File: config.mk
export PLATFORM = ihp-sg13g2
export DESIGN_NAME = chip8_mem_arbiter_flat
export DESIGN_NICKNAME = d
export VERILOG_FILES = /design/src/rtl/chip8_mem_arbiter_if.sv /design/src/rtl/chip8_mem_arbiter.sv /design/src/flat_wrapper.sv
export SDC_FILE = /design/constraint.sdc
export NUM_CORES = 1
export LEC_CHECK = 0
export ABC_AREA = 1
export BUFFER_PORTS_ARGS = -buffer_cell sg13g2_buf_2
export CAP_MARGIN = 20
export CORE_ASPECT_RATIO = 0.7
export CORE_MARGIN = 17
export CORE_UTILIZATION = 47
export DETAILED_ROUTE_END_ITERATION = 7
export PLACE_DENSITY = 0.84
export SLEW_MARGIN = 10
export SYNTH_ARGS = -nofsm -noshare
export SYNTH_HDL_FRONTEND = slang
export SYNTH_SLANG_ARGS = --single-unit
File: constraint.sdc
create_clock -name clk_in -period 1.3 [get_ports clk_in]
set_clock_uncertainty 0.05 [all_clocks]
set_input_delay 0.26 -clock clk_in [delete_from_list [all_inputs] [get_ports clk_in]]
set_output_delay 0.26 -clock clk_in [all_outputs]
set_load 0.05 [all_outputs]
File: src/rtl/chip8_mem_arbiter_if.sv
// chip8_mem_arbiter_if: requester and memory-side signals of the CHIP-8 memory arbiter
interface chip8_mem_arbiter_if;
    logic        proc_valid_in;
    logic [11:0] proc_addr_in;
    logic        proc_we_in;
    logic [1:0]  proc_type_in;
    logic [15:0] proc_wdata_in;
    logic        proc_ready_out;
    logic        proc_rvalid_out;
    logic        video_valid_in;
    logic [11:0] video_addr_in;
    logic        video_ready_out;
    logic        video_rvalid_out;
    logic        debug_valid_in;
    logic [11:0] debug_addr_in;
    logic        debug_we_in;
    logic [1:0]  debug_type_in;
    logic [15:0] debug_wdata_in;
    logic        debug_ready_out;
    logic        debug_rvalid_out;
    logic [15:0] data_out;
    logic [11:0] mem_addr_out;
    logic        mem_we_out;
    logic [7:0]  mem_din_out;
    logic [7:0]  mem_dout_in;

    modport slave (
        input  proc_valid_in, proc_addr_in, proc_we_in, proc_type_in, proc_wdata_in,
        input  video_valid_in, video_addr_in,
        input  debug_valid_in, debug_addr_in, debug_we_in, debug_type_in, debug_wdata_in,
        input  mem_dout_in,
        output proc_ready_out, proc_rvalid_out, video_ready_out, video_rvalid_out,
        output debug_ready_out, debug_rvalid_out, data_out,
        output mem_addr_out, mem_we_out, mem_din_out
    );

    modport master (
        output proc_valid_in, proc_addr_in, proc_we_in, proc_type_in, proc_wdata_in,
        output video_valid_in, video_addr_in,
        output debug_valid_in, debug_addr_in, debug_we_in, debug_type_in, debug_wdata_in,
        output mem_dout_in,
        input  proc_ready_out, proc_rvalid_out, video_ready_out, video_rvalid_out,
        input  debug_ready_out, debug_rvalid_out, data_out,
        input  mem_addr_out, mem_we_out, mem_din_out
    );
endinterface

File: src/rtl/chip8_mem_arbiter.sv
// chip8_mem_arbiter: shares the byte-wide CHIP-8 memory among debug, proc and video requesters
module chip8_mem_arbiter #(
    parameter int MEM_LATENCY    = 2,
    parameter int VIDEO_MAX_WAIT = 8
) (
    input logic                clk_in,
    input logic                rst_in,
    chip8_mem_arbiter_if.slave bus
);
    localparam int WW = $clog2(VIDEO_MAX_WAIT + 2);
    localparam logic [WW-1:0] VMAX = WW'(VIDEO_MAX_WAIT);
    localparam logic [1:0] ID_PROC  = 2'd0;
    localparam logic [1:0] ID_VIDEO = 2'd1;
    localparam logic [1:0] ID_DEBUG = 2'd2;

    typedef enum logic {IDLE, BEAT1} state_t;
    typedef struct packed {logic valid; logic [1:0] id; logic hi; logic last;} tag_t;

    state_t        state, state_nxt;
    logic [WW-1:0] video_wait;
    logic [11:0]   b1_addr;
    logic          b1_we;
    logic [7:0]    b1_din;
    logic [1:0]    b1_id;
    tag_t          tags [MEM_LATENCY];
    tag_t          tag_in, tag_out;
    logic [7:0]    hi_byte;
    logic          hi_pend;
    logic          g_debug, g_proc, g_video, issue, beat1, word, sel_we;
    logic [11:0]   sel_addr;
    logic [15:0]   sel_wdata;
    logic [1:0]    sel_id;

    assign tag_out = tags[MEM_LATENCY-1];

    // grant arbitration, beat issue to memory and read-tag generation
    always_comb begin
        g_debug   = !rst_in && state == IDLE && bus.debug_valid_in;
        g_video   = !rst_in && state == IDLE && !bus.debug_valid_in && bus.video_valid_in &&
                    (video_wait == VMAX || !bus.proc_valid_in);
        g_proc    = !rst_in && state == IDLE && !bus.debug_valid_in && bus.proc_valid_in && !g_video;
        issue     = g_debug || g_proc || g_video;
        beat1     = !rst_in && state == BEAT1;
        sel_id    = g_debug ? ID_DEBUG : g_proc ? ID_PROC : ID_VIDEO;
        sel_addr  = g_debug ? bus.debug_addr_in : g_proc ? bus.proc_addr_in : bus.video_addr_in;
        sel_we    = g_debug ? bus.debug_we_in : g_proc && bus.proc_we_in;
        sel_wdata = g_debug ? bus.debug_wdata_in : bus.proc_wdata_in;
        word      = g_debug ? bus.debug_type_in == 2'd1 : g_proc && bus.proc_type_in == 2'd1;
        state_nxt = issue && word ? BEAT1 : IDLE;
        bus.debug_ready_out = g_debug;
        bus.proc_ready_out  = g_proc;
        bus.video_ready_out = g_video;
        bus.mem_addr_out = beat1 ? b1_addr + 12'd1 : issue ? sel_addr : 12'd0;
        bus.mem_we_out   = beat1 ? b1_we : issue && sel_we;
        bus.mem_din_out  = beat1 ? b1_din : word ? sel_wdata[15:8] : sel_wdata[7:0];
        tag_in.valid = beat1 ? !b1_we : issue && !sel_we;
        tag_in.id    = beat1 ? b1_id : sel_id;
        tag_in.hi    = !beat1 && word;
        tag_in.last  = beat1 || !word;
    end

    // FSM state, plus the low-byte beat context captured when a word is accepted
    always_ff @(posedge clk_in) begin
        state <= rst_in ? IDLE : state_nxt;
        if (issue && word) begin
            b1_addr <= sel_addr;
            b1_we   <= sel_we;
            b1_din  <= sel_wdata[7:0];
            b1_id   <= sel_id;
        end
    end

    // tag pipeline aligned to memory latency; assembles read data and pulses rvalid on the last beat
    always_ff @(posedge clk_in) begin
        if (rst_in) begin
            for (int i = 0; i < MEM_LATENCY; i++) tags[i] <= '0;
            hi_byte              <= 8'h00;
            hi_pend              <= 1'b0;
            bus.data_out         <= 16'h0000;
            bus.proc_rvalid_out  <= 1'b0;
            bus.video_rvalid_out <= 1'b0;
            bus.debug_rvalid_out <= 1'b0;
        end else begin
            tags[0] <= tag_in;
            for (int i = 1; i < MEM_LATENCY; i++) tags[i] <= tags[i-1];
            hi_pend <= tag_out.valid && tag_out.hi;
            if (tag_out.valid && tag_out.hi) hi_byte <= bus.mem_dout_in;
            if (tag_out.valid && tag_out.last) bus.data_out <= {hi_pend ? hi_byte : 8'h00, bus.mem_dout_in};
            bus.proc_rvalid_out  <= tag_out.valid && tag_out.last && tag_out.id == ID_PROC;
            bus.video_rvalid_out <= tag_out.valid && tag_out.last && tag_out.id == ID_VIDEO;
            bus.debug_rvalid_out <= tag_out.valid && tag_out.last && tag_out.id == ID_DEBUG;
        end
    end

    // video starvation counter: counts stalled cycles, saturating at VIDEO_MAX_WAIT
    always_ff @(posedge clk_in) begin
        if (rst_in || !bus.video_valid_in || g_video) video_wait <= '0;
        else if (video_wait != VMAX) video_wait <= video_wait + 1'b1;
    end
endmodule

File: src/flat_wrapper.sv
// flat-port wrapper written by rule: the top's interface ports become plain ports
module chip8_mem_arbiter_flat 
#(
    parameter int MEM_LATENCY    = 2,
    parameter int VIDEO_MAX_WAIT = 8
)
  (clk_in, rst_in, bus_proc_valid_in, bus_proc_addr_in, bus_proc_we_in, bus_proc_type_in, bus_proc_wdata_in, bus_video_valid_in, bus_video_addr_in, bus_debug_valid_in, bus_debug_addr_in, bus_debug_we_in, bus_debug_type_in, bus_debug_wdata_in, bus_mem_dout_in, bus_proc_ready_out, bus_proc_rvalid_out, bus_video_ready_out, bus_video_rvalid_out, bus_debug_ready_out, bus_debug_rvalid_out, bus_data_out, bus_mem_addr_out, bus_mem_we_out, bus_mem_din_out);
  chip8_mem_arbiter_if bus_i ();
  input logic clk_in;
  input logic rst_in;
  input wire logic [$bits(bus_i.proc_valid_in)-1:0] bus_proc_valid_in;
  input wire logic [$bits(bus_i.proc_addr_in)-1:0] bus_proc_addr_in;
  input wire logic [$bits(bus_i.proc_we_in)-1:0] bus_proc_we_in;
  input wire logic [$bits(bus_i.proc_type_in)-1:0] bus_proc_type_in;
  input wire logic [$bits(bus_i.proc_wdata_in)-1:0] bus_proc_wdata_in;
  input wire logic [$bits(bus_i.video_valid_in)-1:0] bus_video_valid_in;
  input wire logic [$bits(bus_i.video_addr_in)-1:0] bus_video_addr_in;
  input wire logic [$bits(bus_i.debug_valid_in)-1:0] bus_debug_valid_in;
  input wire logic [$bits(bus_i.debug_addr_in)-1:0] bus_debug_addr_in;
  input wire logic [$bits(bus_i.debug_we_in)-1:0] bus_debug_we_in;
  input wire logic [$bits(bus_i.debug_type_in)-1:0] bus_debug_type_in;
  input wire logic [$bits(bus_i.debug_wdata_in)-1:0] bus_debug_wdata_in;
  input wire logic [$bits(bus_i.mem_dout_in)-1:0] bus_mem_dout_in;
  output wire logic [$bits(bus_i.proc_ready_out)-1:0] bus_proc_ready_out;
  output wire logic [$bits(bus_i.proc_rvalid_out)-1:0] bus_proc_rvalid_out;
  output wire logic [$bits(bus_i.video_ready_out)-1:0] bus_video_ready_out;
  output wire logic [$bits(bus_i.video_rvalid_out)-1:0] bus_video_rvalid_out;
  output wire logic [$bits(bus_i.debug_ready_out)-1:0] bus_debug_ready_out;
  output wire logic [$bits(bus_i.debug_rvalid_out)-1:0] bus_debug_rvalid_out;
  output wire logic [$bits(bus_i.data_out)-1:0] bus_data_out;
  output wire logic [$bits(bus_i.mem_addr_out)-1:0] bus_mem_addr_out;
  output wire logic [$bits(bus_i.mem_we_out)-1:0] bus_mem_we_out;
  output wire logic [$bits(bus_i.mem_din_out)-1:0] bus_mem_din_out;
  assign bus_i.proc_valid_in = bus_proc_valid_in;
  assign bus_i.proc_addr_in = bus_proc_addr_in;
  assign bus_i.proc_we_in = bus_proc_we_in;
  assign bus_i.proc_type_in = bus_proc_type_in;
  assign bus_i.proc_wdata_in = bus_proc_wdata_in;
  assign bus_i.video_valid_in = bus_video_valid_in;
  assign bus_i.video_addr_in = bus_video_addr_in;
  assign bus_i.debug_valid_in = bus_debug_valid_in;
  assign bus_i.debug_addr_in = bus_debug_addr_in;
  assign bus_i.debug_we_in = bus_debug_we_in;
  assign bus_i.debug_type_in = bus_debug_type_in;
  assign bus_i.debug_wdata_in = bus_debug_wdata_in;
  assign bus_i.mem_dout_in = bus_mem_dout_in;
  assign bus_proc_ready_out = bus_i.proc_ready_out;
  assign bus_proc_rvalid_out = bus_i.proc_rvalid_out;
  assign bus_video_ready_out = bus_i.video_ready_out;
  assign bus_video_rvalid_out = bus_i.video_rvalid_out;
  assign bus_debug_ready_out = bus_i.debug_ready_out;
  assign bus_debug_rvalid_out = bus_i.debug_rvalid_out;
  assign bus_data_out = bus_i.data_out;
  assign bus_mem_addr_out = bus_i.mem_addr_out;
  assign bus_mem_we_out = bus_i.mem_we_out;
  assign bus_mem_din_out = bus_i.mem_din_out;
  chip8_mem_arbiter #(.MEM_LATENCY(MEM_LATENCY), .VIDEO_MAX_WAIT(VIDEO_MAX_WAIT)) u_core (.clk_in(clk_in), .rst_in(rst_in), .bus(bus_i));
endmodule
After elaboration in Yosys (flattened, before gate mapping)
Memories as Yosys holds them, arrays and structs flattened.
Index checks and enable logic that the tools add are counted.
{ "totals": {"regBits": 56, "latchBits": 0, "ramBits": 10, "romBits": 0, "input_bits": 87, "out_inout_bits": 43, "wordCells": 80, "memories": 1} }
{ "op_classes": {"addsub": 2, "mul": 0, "div_mod_pow": 0, "n_lt_le_gt_ge": 0, "eq_ne": 6, "shifts": 0, "n_mux": 21, "bitwise": 3, "reduce_logical": 35} }
{ "mem_list": {"columns": ["memory", "depth", "width", "rd", "rd_ports_with_merged_regs", "wr", "line_no", "text"], "rows": [
  ["u_core.tags", 2, 5, 2, 0, 2, "chip8_mem_arbiter.sv:25", "tag_t tags [MEM_LATENCY];"]
]} }
{ "ops": {"columns": ["cell", "n"], "rows": [
  ["two-way mux 12 bit", 4],
  ["two-way mux 8 bit", 3],
  ["logical AND 1 bit", 19],
  ["two-way mux 16 bit", 1],
  ["adder 12 x 1 -> 12 bit, second input constant", 1],
  ["two-way mux 5 bit", 2],
  ["zero test 1 bit", 9],
  ["two-way mux 1 bit", 9],
  ["equality test 2 x 1 -> 1 bit, second input constant", 3],
  ["logical OR 1 bit", 6],
  ["adder 4 x 1 -> 4 bit, second input constant", 1],
  ["equality test 4 bit, second input constant", 1],
  ["two-way mux 2 bit", 2],
  ["inequality test 4 bit, second input constant", 1],
  ["equality test 2 bit, second input constant", 1],
  ["zero test 2 bit", 1],
  ["bitwise OR 1 bit", 2],
  ["NOT 1 bit", 1]
]} }

Longest topological paths before layout
Gate-level depths: netlist of run 1.
{ "logic_depth": {"depth_word": 13, "ltp_mapped": 12, "ltp_nobuf": 9} }

Least setup slack after synthesis of run 1
OpenSTA, ideal clock, no wires.
{ "synth_path": {"path_type": "input-to-output", "startpoint": "input rst_in", "endpoint": "output bus_mem_din_out[4]", "arrival_ps": 1277, "required_time_ps": 990, "setup_slack_ps": -287, "stages": 11, "n_path_buf": 4, "cell_sequence": "nor3_2 > and2_1 > buf_1 > nand3_1 > buf_4 > nand2_2 > buf_8 > buf_8 > o21ai_1 > nand3_1 > o21ai_1"} }
{ "synth_between": {"elab_chain_len": 11, "word_cells_on_any_way": 15, "cone_classes": "4 x mux; 11 x reduce/logical"} }
{ "synth_rtl": {"columns": ["element", "line_no", "text"], "rows": [
  ["start: declaration", "flat_wrapper.sv:10", "input logic rst_in;"],
  ["zero test 1 bit (*)", null, null],
  ["logical AND 1 bit", "chip8_mem_arbiter.sv:38, chip8_mem_arbiter.sv:39, chip8_mem_arbiter.sv:41", null],
  ["logical AND 1 bit", "chip8_mem_arbiter.sv:39, chip8_mem_arbiter.sv:41", null],
  ["logical AND 1 bit (2 in a row)", "chip8_mem_arbiter.sv:39", "g_video = !rst_in && state == IDLE && !bus.debug_valid_in && bus.video_valid_in &&"],
  ["zero test 1 bit", "chip8_mem_arbiter.sv:41", "g_proc = !rst_in && state == IDLE && !bus.debug_valid_in && bus.proc_valid_in && !g_video;"],
  ["logical AND 1 bit", "chip8_mem_arbiter.sv:41", null],
  ["logical AND 1 bit", "chip8_mem_arbiter.sv:48", "word = g_debug ? bus.debug_type_in == 2'd1 : g_proc && bus.proc_type_in == 2'd1;"],
  ["two-way mux 1 bit", "chip8_mem_arbiter.sv:48", null],
  ["two-way mux 8 bit", "chip8_mem_arbiter.sv:55", "bus.mem_din_out = beat1 ? b1_din : word ? sel_wdata[15:8] : sel_wdata[7:0];"],
  ["two-way mux 8 bit (*)", "chip8_mem_arbiter.sv:55", null],
  ["end: declaration", "flat_wrapper.sv:33", "output wire logic [$bits(bus_i.mem_din_out)-1:0] bus_mem_din_out;"]
]} }
Mark *: on every way between the ends. The rest lies on a longest branch, timed or not.

Worst setup path in the final report of run 1
{ "layout_path": {"startpoint": "register u_core.b1_addr[1]", "endpoint": "output bus_mem_addr_out[10]"} }
{ "layout_between": {"elab_chain_len": 2} }
{ "layout_rtl": {"columns": ["element", "line_no", "text"], "rows": [
  ["start: declaration", "chip8_mem_arbiter.sv:21", "logic [11:0] b1_addr;"],
  ["start signal: assignment", "chip8_mem_arbiter.sv:66", "b1_addr <= sel_addr;"],
  ["adder 12 x 1 -> 12 bit", "chip8_mem_arbiter.sv:53", "bus.mem_addr_out = beat1 ? b1_addr + 12'd1 : issue ? sel_addr : 12'd0;"],
  ["two-way mux 12 bit", "chip8_mem_arbiter.sv:53", null],
  ["end: declaration", "flat_wrapper.sv:31", "output wire logic [$bits(bus_i.mem_addr_out)-1:0] bus_mem_addr_out;"]
]} }
Every way passes these cells.

==> results of run 1 <==
[metal layers]
layer	wire length, um	global-route usage (%)	up-vias
Metal4	4840	4.09	21
Metal1	-	-	2158
Metal3	9970	18.5	599
Metal2	12700	38.3	2483
Metal5	55	0	-
[placed cells by master (no fill, tap or decap), types with 8 or more instances in the layout]
cell type  Yosys  routed
nor2b_1        8       8
buf_2          1     120
nand2_2        4      22
nand2b_1      21      21
tiehi          1      65
o21ai_1       57      57
buf_1         21      92
inv_1         47      58
nand2_1       45      27
a21oi_2        7       9
buf_8          4      25
buf_16         0      32
nand3_1       79      79
nor2_1        38      29
a21oi_1       28      26
nor3_1        14       9
buf_4          3      18
nor2_2         2      11
dfrbpq_1      65      60
[power groups by stage]
stage	Clock, mW	Sequential (mW)	Combinational (mW)
6_report	2.75	3.06	1.19
5_1_grt	2.82	3.07	1.25
4_1_cts	2.67	3.03	1.02
3_5_place_dp	0	3.05	0.856
3_3_place_gp	0	3.04	0.832
2_1_floorplan	0	3.05	0.506
[sequential cells by signal, indices dropped and copies added (netlist names)]
| signal | cells |
|---|---|
| u_core.bus.proc_rvalid_out | 1 |
| u_core.state | 1 |
| u_core.hi_pend | 1 |
| u_core.tags | 9 |
| u_core.bus.debug_rvalid_out | 1 |
| u_core.video_wait | 4 |
| u_core.bus.data_out | 16 |
| u_core.hi_byte | 8 |
| u_core.bus.video_rvalid_out | 1 |
| u_core.b1_addr | 12 |
| u_core.b1_din | 8 |
| u_core.b1_we | 1 |
| u_core.b1_id | 2 |
[per-stage QoR]
step	area, um^2	setup slack [ns]	hold WS [ns]
finish	11000	-0.803	0.118
global route	11000	-0.888	0.114
CTS	10600	-0.515	0.0844
detailed placement	8960	-0.285	0.203
global placement	8960	-0.216	0.190
floorplan	7090	-0.260	0.188
[worst register-to-register path: cells and delay by family (launching register included)]
family / cells / stage delay (ns)
AND/OR/NAND/NOR: 6 / 0.49
buffers and inverters: 4 / 0.45
AO/OA/AOI/OAI: 2 / 0.21
flip-flops: 1 / 0.20
[timing repair]
item                       CTS  global route
pin swaps                   24            19
cloned                       0             0
setup buffers               21            24
resized for setup           85            41
setup endpoints to repair   53            55
[path summary, 6_finish.rpt]
kind | cells past startpoint | from | end
setup reg to reg | 12 | u_core.video_wait[1]$_SDFFE_PP0P_ | u_core.b1_addr[1]$_DFFE_PP_
hold / removal | 3 | bus_mem_dout_in[3] | u_core.hi_byte[3]$_SDFFE_PP0P_
hold reg to reg | 1 | u_core.b1_id[0]$_DFFE_PP_ | u_core.b1_id[0]$_DFFE_PP_
setup / recovery | 11 | u_core.b1_addr[1]$_DFFE_PP_ | bus_mem_addr_out[10]
[logic make-up after synthesis]
logic type | after synthesis
AO/OA/AOI/OAI | 93
XOR/XNOR | 1
buffers and inverters | 76
flip-flops | 65
other | 1
AND/OR/NAND/NOR | 219
[layout make-up]
type	instances	share of cell area (%)
clock buffer	17	6.82
inverter	47	2.49
clock inverter	15	0.743
sequential	65	29.0
tie	65	4.29
timing repair buffer	270	30.1
multi-input combinational	313	26.5
==> results by stage, run 1 <==
Timing:
- The count of endpoints failing hold in the final timing report is 0.
- The number of pins with negative max-slew slack in the final report came to 0.
- Setup violations remaining at the end of the flow were counted as 53.
- The number of max-fanout violations in the final report is 1.
- The final worst-path cycle share is 162%.
- After layout, the minimum clock period comes to 2.10 ns.
- The relative max-transition margin is 91.0%.
- Derived from the worst setup path, the maximum achievable clock frequency is 475 MHz.
- In the post-route analysis, the smallest setup slack over all paths is -0.803 ns.
- For the pin with the worst max-slew slack, the measured transition is 0.226 ns.
- Setup repair after global routing could not meet its margin everywhere.
- The final setup TNS is -18.59 ns.

Yosys:
- The share of the synthesized area in compound gates (AO/OA/AOI/OAI) is 13.6%.
- The count of warnings emitted by yosys is 1.
- The synthesized flop and latch total is 65.
- The cell area after synthesis is 6520 um^2.
- Counting every instance in the synthesized netlist gives 455.
- Summing the areas of all xor and xnor instances in the mapped netlist gives 0.223% of the synthesized area.
- After synthesis, the largest family of logic cells by area is simple AND/OR/NAND/NOR gates.
- The portion of synthesized area spent on multiplexers is 0%.
- By area the synthesized netlist is led by dfrbpq_1 (49%), nand3_1 (11%), o21ai_1 (7.9%).
- The most used standard cell by instance count after synthesis is nand3_1.
- The top cell type's share of synthesized area is 48.9%.
- The primary flip-flop cell chosen by synthesis mapping is dfrbpq_1.
- The count of different cell masters after synthesis is 25.
- The sequential area share after synthesis is 48.9%.
- Of all cell types, the one taking the most synthesized area is dfrbpq_1.
- The fraction of the mapped netlist area in simple logic gates is 28.7%.
- By count the netlist is led by nand3_1 (79), dfrbpq_1 (65), o21ai_1 (57).
- Each instance of the synthesized netlist takes up on average 14.3 um^2.

Pwr:
- The relative contribution of sequential cells to total power is 43.7%.
- Net switching is 23.8% of the power.
- The power density over the cells is 637 nW/um^2.
- Internal power comes to 5.34 mW.
- IR analysis of the VDD net gives a maximum drop of 15.7 mV.
- Per report_power, the combinational group accounts for 17.0% of the total.
- The net switching power figure is 1.67 mW.
- The clock network fraction of design power is 39.2%.
- In this run the static leakage power is 280 nW.
- The design draws 7.00 mW.

Clock tree:
- The clock input transition at the sequential cells of the worst setup and hold paths is 0.03 ns.
- The clock tree root buffer cell is buf_8.
- For this design, the CTS-stage hold fixing added 0 buffers.
- The maximum root-to-sink buffer count is 2.
- CTS built an H-tree with a depth of 4.
- The number of sinks handled by clock tree synthesis is 65.
- TritonCTS built the clock tree.
- The number of CTS-inserted buffers is 17.
- The later pin in the worst-skew pair is clocked with a latency of 0.30 ns.

Placed design:
- The detailed placement HPWL is 13,200 um.
- The global placer's final weighted congestion is 0.557.
- In this run the tool buffered the top-level ports with 129 buffer cells.
- Once placement completed, the tool counted placed cells totaling 727.

Setup path:
- STA puts the critical path data arrival time at 1.79 ns.
- The cell that appears most often on the critical path is nand2_2.
- STA puts the critical path data required time at 0.99 ns.
- The category of the critical setup timing path is reg2out.
- The largest incremental delay on the critical path is 0.25 ns.
- Traced cell by cell, the critical path runs through nand2_2, nor3_2, nand4_1, nor3_2, buf_2, buf_1, nand2_2, nand2_1, nand3_1, nand2_2, buf_8.
- The kind of cell adding the most delay to the critical path is simple AND/OR/NAND/NOR gates.
- The critical path contains buffers and inverters numbering 3 combined.
- The worst setup path is captured at an output port.
- STA classifies the critical path startpoint as a flop.
- Along the worst path, the maximum fanout reaches 3.
- The worst-case register-to-register setup slack is -0.25 ns.
- The cell type of the slowest stage on the worst timing path is nand4_1.

Route:
- The number of antenna-violating nets in the routed design is 0.
- The number of remaining DRC errors is 0.
- The routed wire length is 27,600 um.
- The per-cell routed wire length is 34.8 um.
- The total number of vias is 5,261.
- The number of design-rule violations left by the first detailed-router iteration is 934.
- The first TritonRoute pass finished after 5 iterations.
- The detailed-route vias per instance is 6.64.

Die:
- 130 I/O pins were placed.
- The initialized floorplan defines 25 standard-cell rows.
- In this run the horizontal extent of the chip is 175 um.
- The floorplan step set the die height to 133 um.
- The floorplan step defined a die boundary enclosing 23,200 um^2.
- For this configuration, the core starts out at a cell density of 49.2%.
- Tap insertion was completed with 0 tapcells.
- The core region is 13,200 um^2.

Finish:
- The number of nets in the layout is 866.
- The area used by multi-input combinational logic is 2920 um^2.
- The final-layout fill cell count is 394.
- The share of layout cells above drive strength 1 is 31.9%.
- For this run, the share of the core covered by cells in the final layout is 83.0%.
- The filler-free cell count of the finished design is 792.
- The repair_antennas step left the layout with diodes totalling 0.
- The register area is 3190 um^2.
- From synthesis to final layout, the design area changed by 68.7%.

Hold path:
- The path category of the worst min-delay check is in2reg.

Global route:
- In the global route stage, overall resource usage came out at 14.4%.
- The via count of the first global-routing pass is 4,841.
- The largest net degree at the start of global routing is 17.
- The remaining global-route overflow is 0.
- The number of antenna violations at the first check in global routing is 0.
- The global-route wire length before repair is 36,800 um.

Status:
- The final reports fail on fanout limit, setup timing.
- The flow ran to the end, but the final reports show violations.

Flow run:
- The total of max-cap violations is 0.
(Power assumes the default switching activity.)
==> run 2, diff against run 1 <==
--- a/config.mk
+++ b/config.mk
@@ -9,10 +9,10 @@
 export BUFFER_PORTS_ARGS = -buffer_cell sg13g2_buf_2
 export CAP_MARGIN = 20
 export CORE_ASPECT_RATIO = 0.7
-export CORE_MARGIN = 17
 export CORE_UTILIZATION = 47
 export DETAILED_ROUTE_END_ITERATION = 7
 export PLACE_DENSITY = 0.84
+export RECOVER_POWER = 25
 export SLEW_MARGIN = 10
 export SYNTH_ARGS = -nofsm -noshare
 export SYNTH_HDL_FRONTEND = slang
==> run 2 against run 1 <==
  * The flow still finishes with violations (fanout limit, setup timing)
  * Sequential power is essentially flat
  * Via count grew 1.0%
  * Design area grew 0.49%
  * Largest cell class unchanged
  * Combinational power is essentially flat
  * Sequential share of layout area shrank 0.18 points
  * Flip-flop and latch count is the same
  * Worst setup slack gained 0.099 ns
  * Highest routed layer unchanged
  * Critical path type unchanged
  * First-iteration DRC count shrank 28%
  * Hold slack lost 0.0040 ns
  * Global-route usage shrank 0.79 points
  * Clock power is essentially flat
==> results by stage, run 2 (synthesized netlist as in run 1, its figures left out) <==
Die:
- The floorplan step set the die width to 176 um.
- The die extent in y is 134 um.
- The core region is 13,200 um^2.
- The number of well-tap cells placed is 0.
- The floorplan step defined a die boundary enclosing 23,500 um^2.
- The number of rows created at floorplan is 25.
- Once the floorplan was initialized, standard cells occupied 49.2% of the core.
- 130 I/O pins were placed.

Finish:
- After the last flow step, the layout net total stands at 883.
- Leaving out fill and tap cells, the most frequent cell in the layout is buf_2.
- The filler-free cell count of the finished design is 809.
- The area added between synthesis and finish is 69.5%.
- The area used by multi-input combinational logic is 2910 um^2.
- The register containing the most flip-flops in the final layout is u_core.bus.data_out.
- Measured on the finished design, the core utilization comes to 83.4%.
- The register area is 3190 um^2.
- In the layout the commonest cells are buf_2 (117), buf_1 (110), nand3_1 (79).
- The share of layout cells above drive strength 1 is 30.8%.
- The total non-filler cell area in the finished layout is 11,000 um^2.
- The number of antenna diodes in the final layout is 0.
- The largest registers in the layout are u_core.bus.data_out: 16 flops, u_core.b1_addr: 12 flops, u_core.tags: 9 flops.
- The flip-flop count of the largest register after layout is 16.
- The final-layout fill cell count is 405.

Route:
- For this run, design rule violations remaining after detail routing come to 0.
- For this block, wires on Metal2 add up to 12,300 um.
- The routed wire length is 27,600 um.
- The total number of vias is 5,316.
- Summed over all nets, wire length on Metal4 after detailed routing comes to 4860 um.
- Using the TritonRoute via totals, the vias-per-cell ratio works out to 6.57.
- Before antenna repair, the detailed router went through 4 iterations.
- The total Metal3 wirelength after detailed routing is 10,300 um.
- The number of antenna-violating nets in the routed design is 0.
- The detailed router finished its first iteration with 670 violations.
- Dividing the detail-routed wire length by the instance count gives 34.1 um.

Setup path:
- The type of destination of the critical path is an output port.
- The required time at the worst-slack endpoint is 0.99 ns.
- The worst register-to-register path ends at u_core.video_wait[0]$_SDFFE_PP0P_.
- Of all nets on the critical path, the largest fanout is 4.
- The worst-case register-to-register setup slack is -0.69 ns.
- The worst endpoint data arrival time is 1.69 ns.
- The worst setup path is launched from a flop.
- In this run the critical register-to-register path is launched from u_core.video_wait[1]$_SDFFE_PP0P_.
- The worst register-to-register path has a depth of 22.
- The critical path is of the reg2out type.

Timing:
- The smallest hold slack is 0.114 ns.
- The number of pins with negative max-slew slack in the final report is 0.
- Setup repair after global routing could not meet its margin everywhere.
- For this run, the top clock speed supported by timing is 499 MHz.
- The worst pin sits at a relative slew slack of 90.6%.
- The smallest setup slack after layout is -0.705 ns.
- The count of endpoints failing hold in the final timing report is 0.
- The final setup TNS is -19.50 ns.
- The number of max-fanout violations in the final report is 1.
- The final worst-path cycle share is 154%.
- Setup violations remaining at the end of the flow were counted as 55.
- The clock period minus worst slack is 2.00 ns.
- The measured slew at the worst slew-check pin is 0.236 ns.

Clock tree:
- The number of CTS-inserted buffers is 17.
- The root buffer cell chosen for the clock tree is buf_8.
- The number of sinks handled by clock tree synthesis is 65.
- The longest clock path from root to sink contains 2 buffers.
- In this run the number of H-tree levels came out at 4.
- The clock input transition at the sequential cells of the worst setup and hold paths is 0.03 ns.
- The clock insertion delay at the later pin of the skew report is 0.30 ns.
- The clock tree from TritonCTS is built.

Hold path:
- The worst hold path passes through 3 cells.
- The launch instance of the worst min-delay path is bus_mem_dout_in[3].
- For hold timing, the worst endpoint is u_core.bus.data_out[3]$_SDFFE_PP0P_.
- The path category of the worst min-delay check is in2reg.

Pwr:
- The peak supply drop is 13.4 mV.
- The clock network is responsible for 39.7% of the overall power.
- The switching part of the total is 24.0%.
- Cell internal power was estimated by the tool at 5.32 mW.
- Summed over all cells, the static leakage comes to 271 nW.
- The fraction of power consumed by combinational cells is 16.6%.
- Per report_power, the sequential group accounts for 43.7% of the total.
- For this design the ratio of total power to cell area is 634 nW/um^2.
- In this run the power spent charging and discharging nets is 1.68 mW.

Placed design:
- The global placer's final weighted congestion is 0.568.
- Detailed placement finished with a half-perimeter wire length of 13,400 um.
- Once placement completed, the tool counted placed cells totaling 739.
- Once placement finished, the instance area stood at 8980 um^2.
- In this run the tool buffered the top-level ports with 129 buffer cells.

Status:
- The final reports fail on fanout limit, setup timing.
- The run finished, with violations left.

Flow run:
- The total of max-cap violations is 0.

Global route:
- The remaining global-route overflow is 0.
- The global-route wire length before repair is 35,600 um.
- The largest net degree at the start of global routing is 17.
- The global-route total usage across every layer is 13.6%.
- The via count of the first global-routing pass is 4,835.
- The number of antenna violations at the first check in global routing was 0.
[run 2: cell count changes in the layout (fill, tap and decap cells not counted), sizes merged]
cell | previous run | this run
buf | 287 | 304
[run 2: worst max-delay path by stage]
stage,start,end,depth (start not counted)
global placement,rst_in,bus_mem_din_out[1],12
finish,u_core.video_wait[1]$_SDFFE_PP0P_,bus_mem_addr_out[0],12
detailed placement,rst_in,bus_mem_din_out[6],11
global route,u_core.video_wait[1]$_SDFFE_PP0P_,u_core.video_wait[0]$_SDFFE_PP0P_,22
floorplan,rst_in,bus_mem_din_out[4],11
CTS,u_core.video_wait[0]$_SDFFE_PP0P_,bus_mem_addr_out[0],11
[run 2: what timing repair did]
item,4_1_cts,5_1_grt
hold buffers,0,0
setup buffers,40,21
pin swaps,24,17
gates resized for setup,76,60
setup endpoints to repair,49,54
[run 2: power groups by stage]
stage	registers, mW	clock network, mW	logic [mW]
after floorplan	3.05	0	0.506
after global placement	3.04	0	0.817
after detailed placement	3.04	0	0.844
after CTS	3.03	2.67	0.973
after global routing	3.07	2.85	1.23
final	3.06	2.78	1.17
[run 2: routing by layer]
metal / vias to the layer above / share of wire, % / GRT usage, %
Metal3: 568 / 37 / 18.6
Metal2: 2537 / 45 / 35.7
Metal5: - / 0.27 / 0
Metal4: 18 / 18 / 2.78
Metal1: 2193 / - / -
[run 2: final cells by class]
class	count	area share (%)
tie cells	65	4.27
multi-input cells	313	26.3
inverters	47	2.56
clock inverters	15	0.739
flip-flops and latches	65	28.9
repair buffers	287	30.4
clock buffers	17	6.78
[run 2: per-stage QoR]
step,setup WS (ns),total power [mW]
floorplan,-0.260,3.56
global placement,-0.229,3.85
detailed placement,-0.429,3.89
CTS,-0.537,6.67
global route,-0.760,7.15
finish,-0.705,7.00
[run 2: critical path, stage by stage, from the launching register on]
cell and delay, ns:
dfrbpq_2 0.19, nor2_2 0.07, nand2_2 0.05, nor2_2 0.08
buf_1 0.08, o21ai_1 0.07, buf_2 0.11, nand2b_2 0.13
nand3_1 0.12, buf_2 0.12, nand3_1 0.10, o21ai_1 0.09
buf_4 0.18
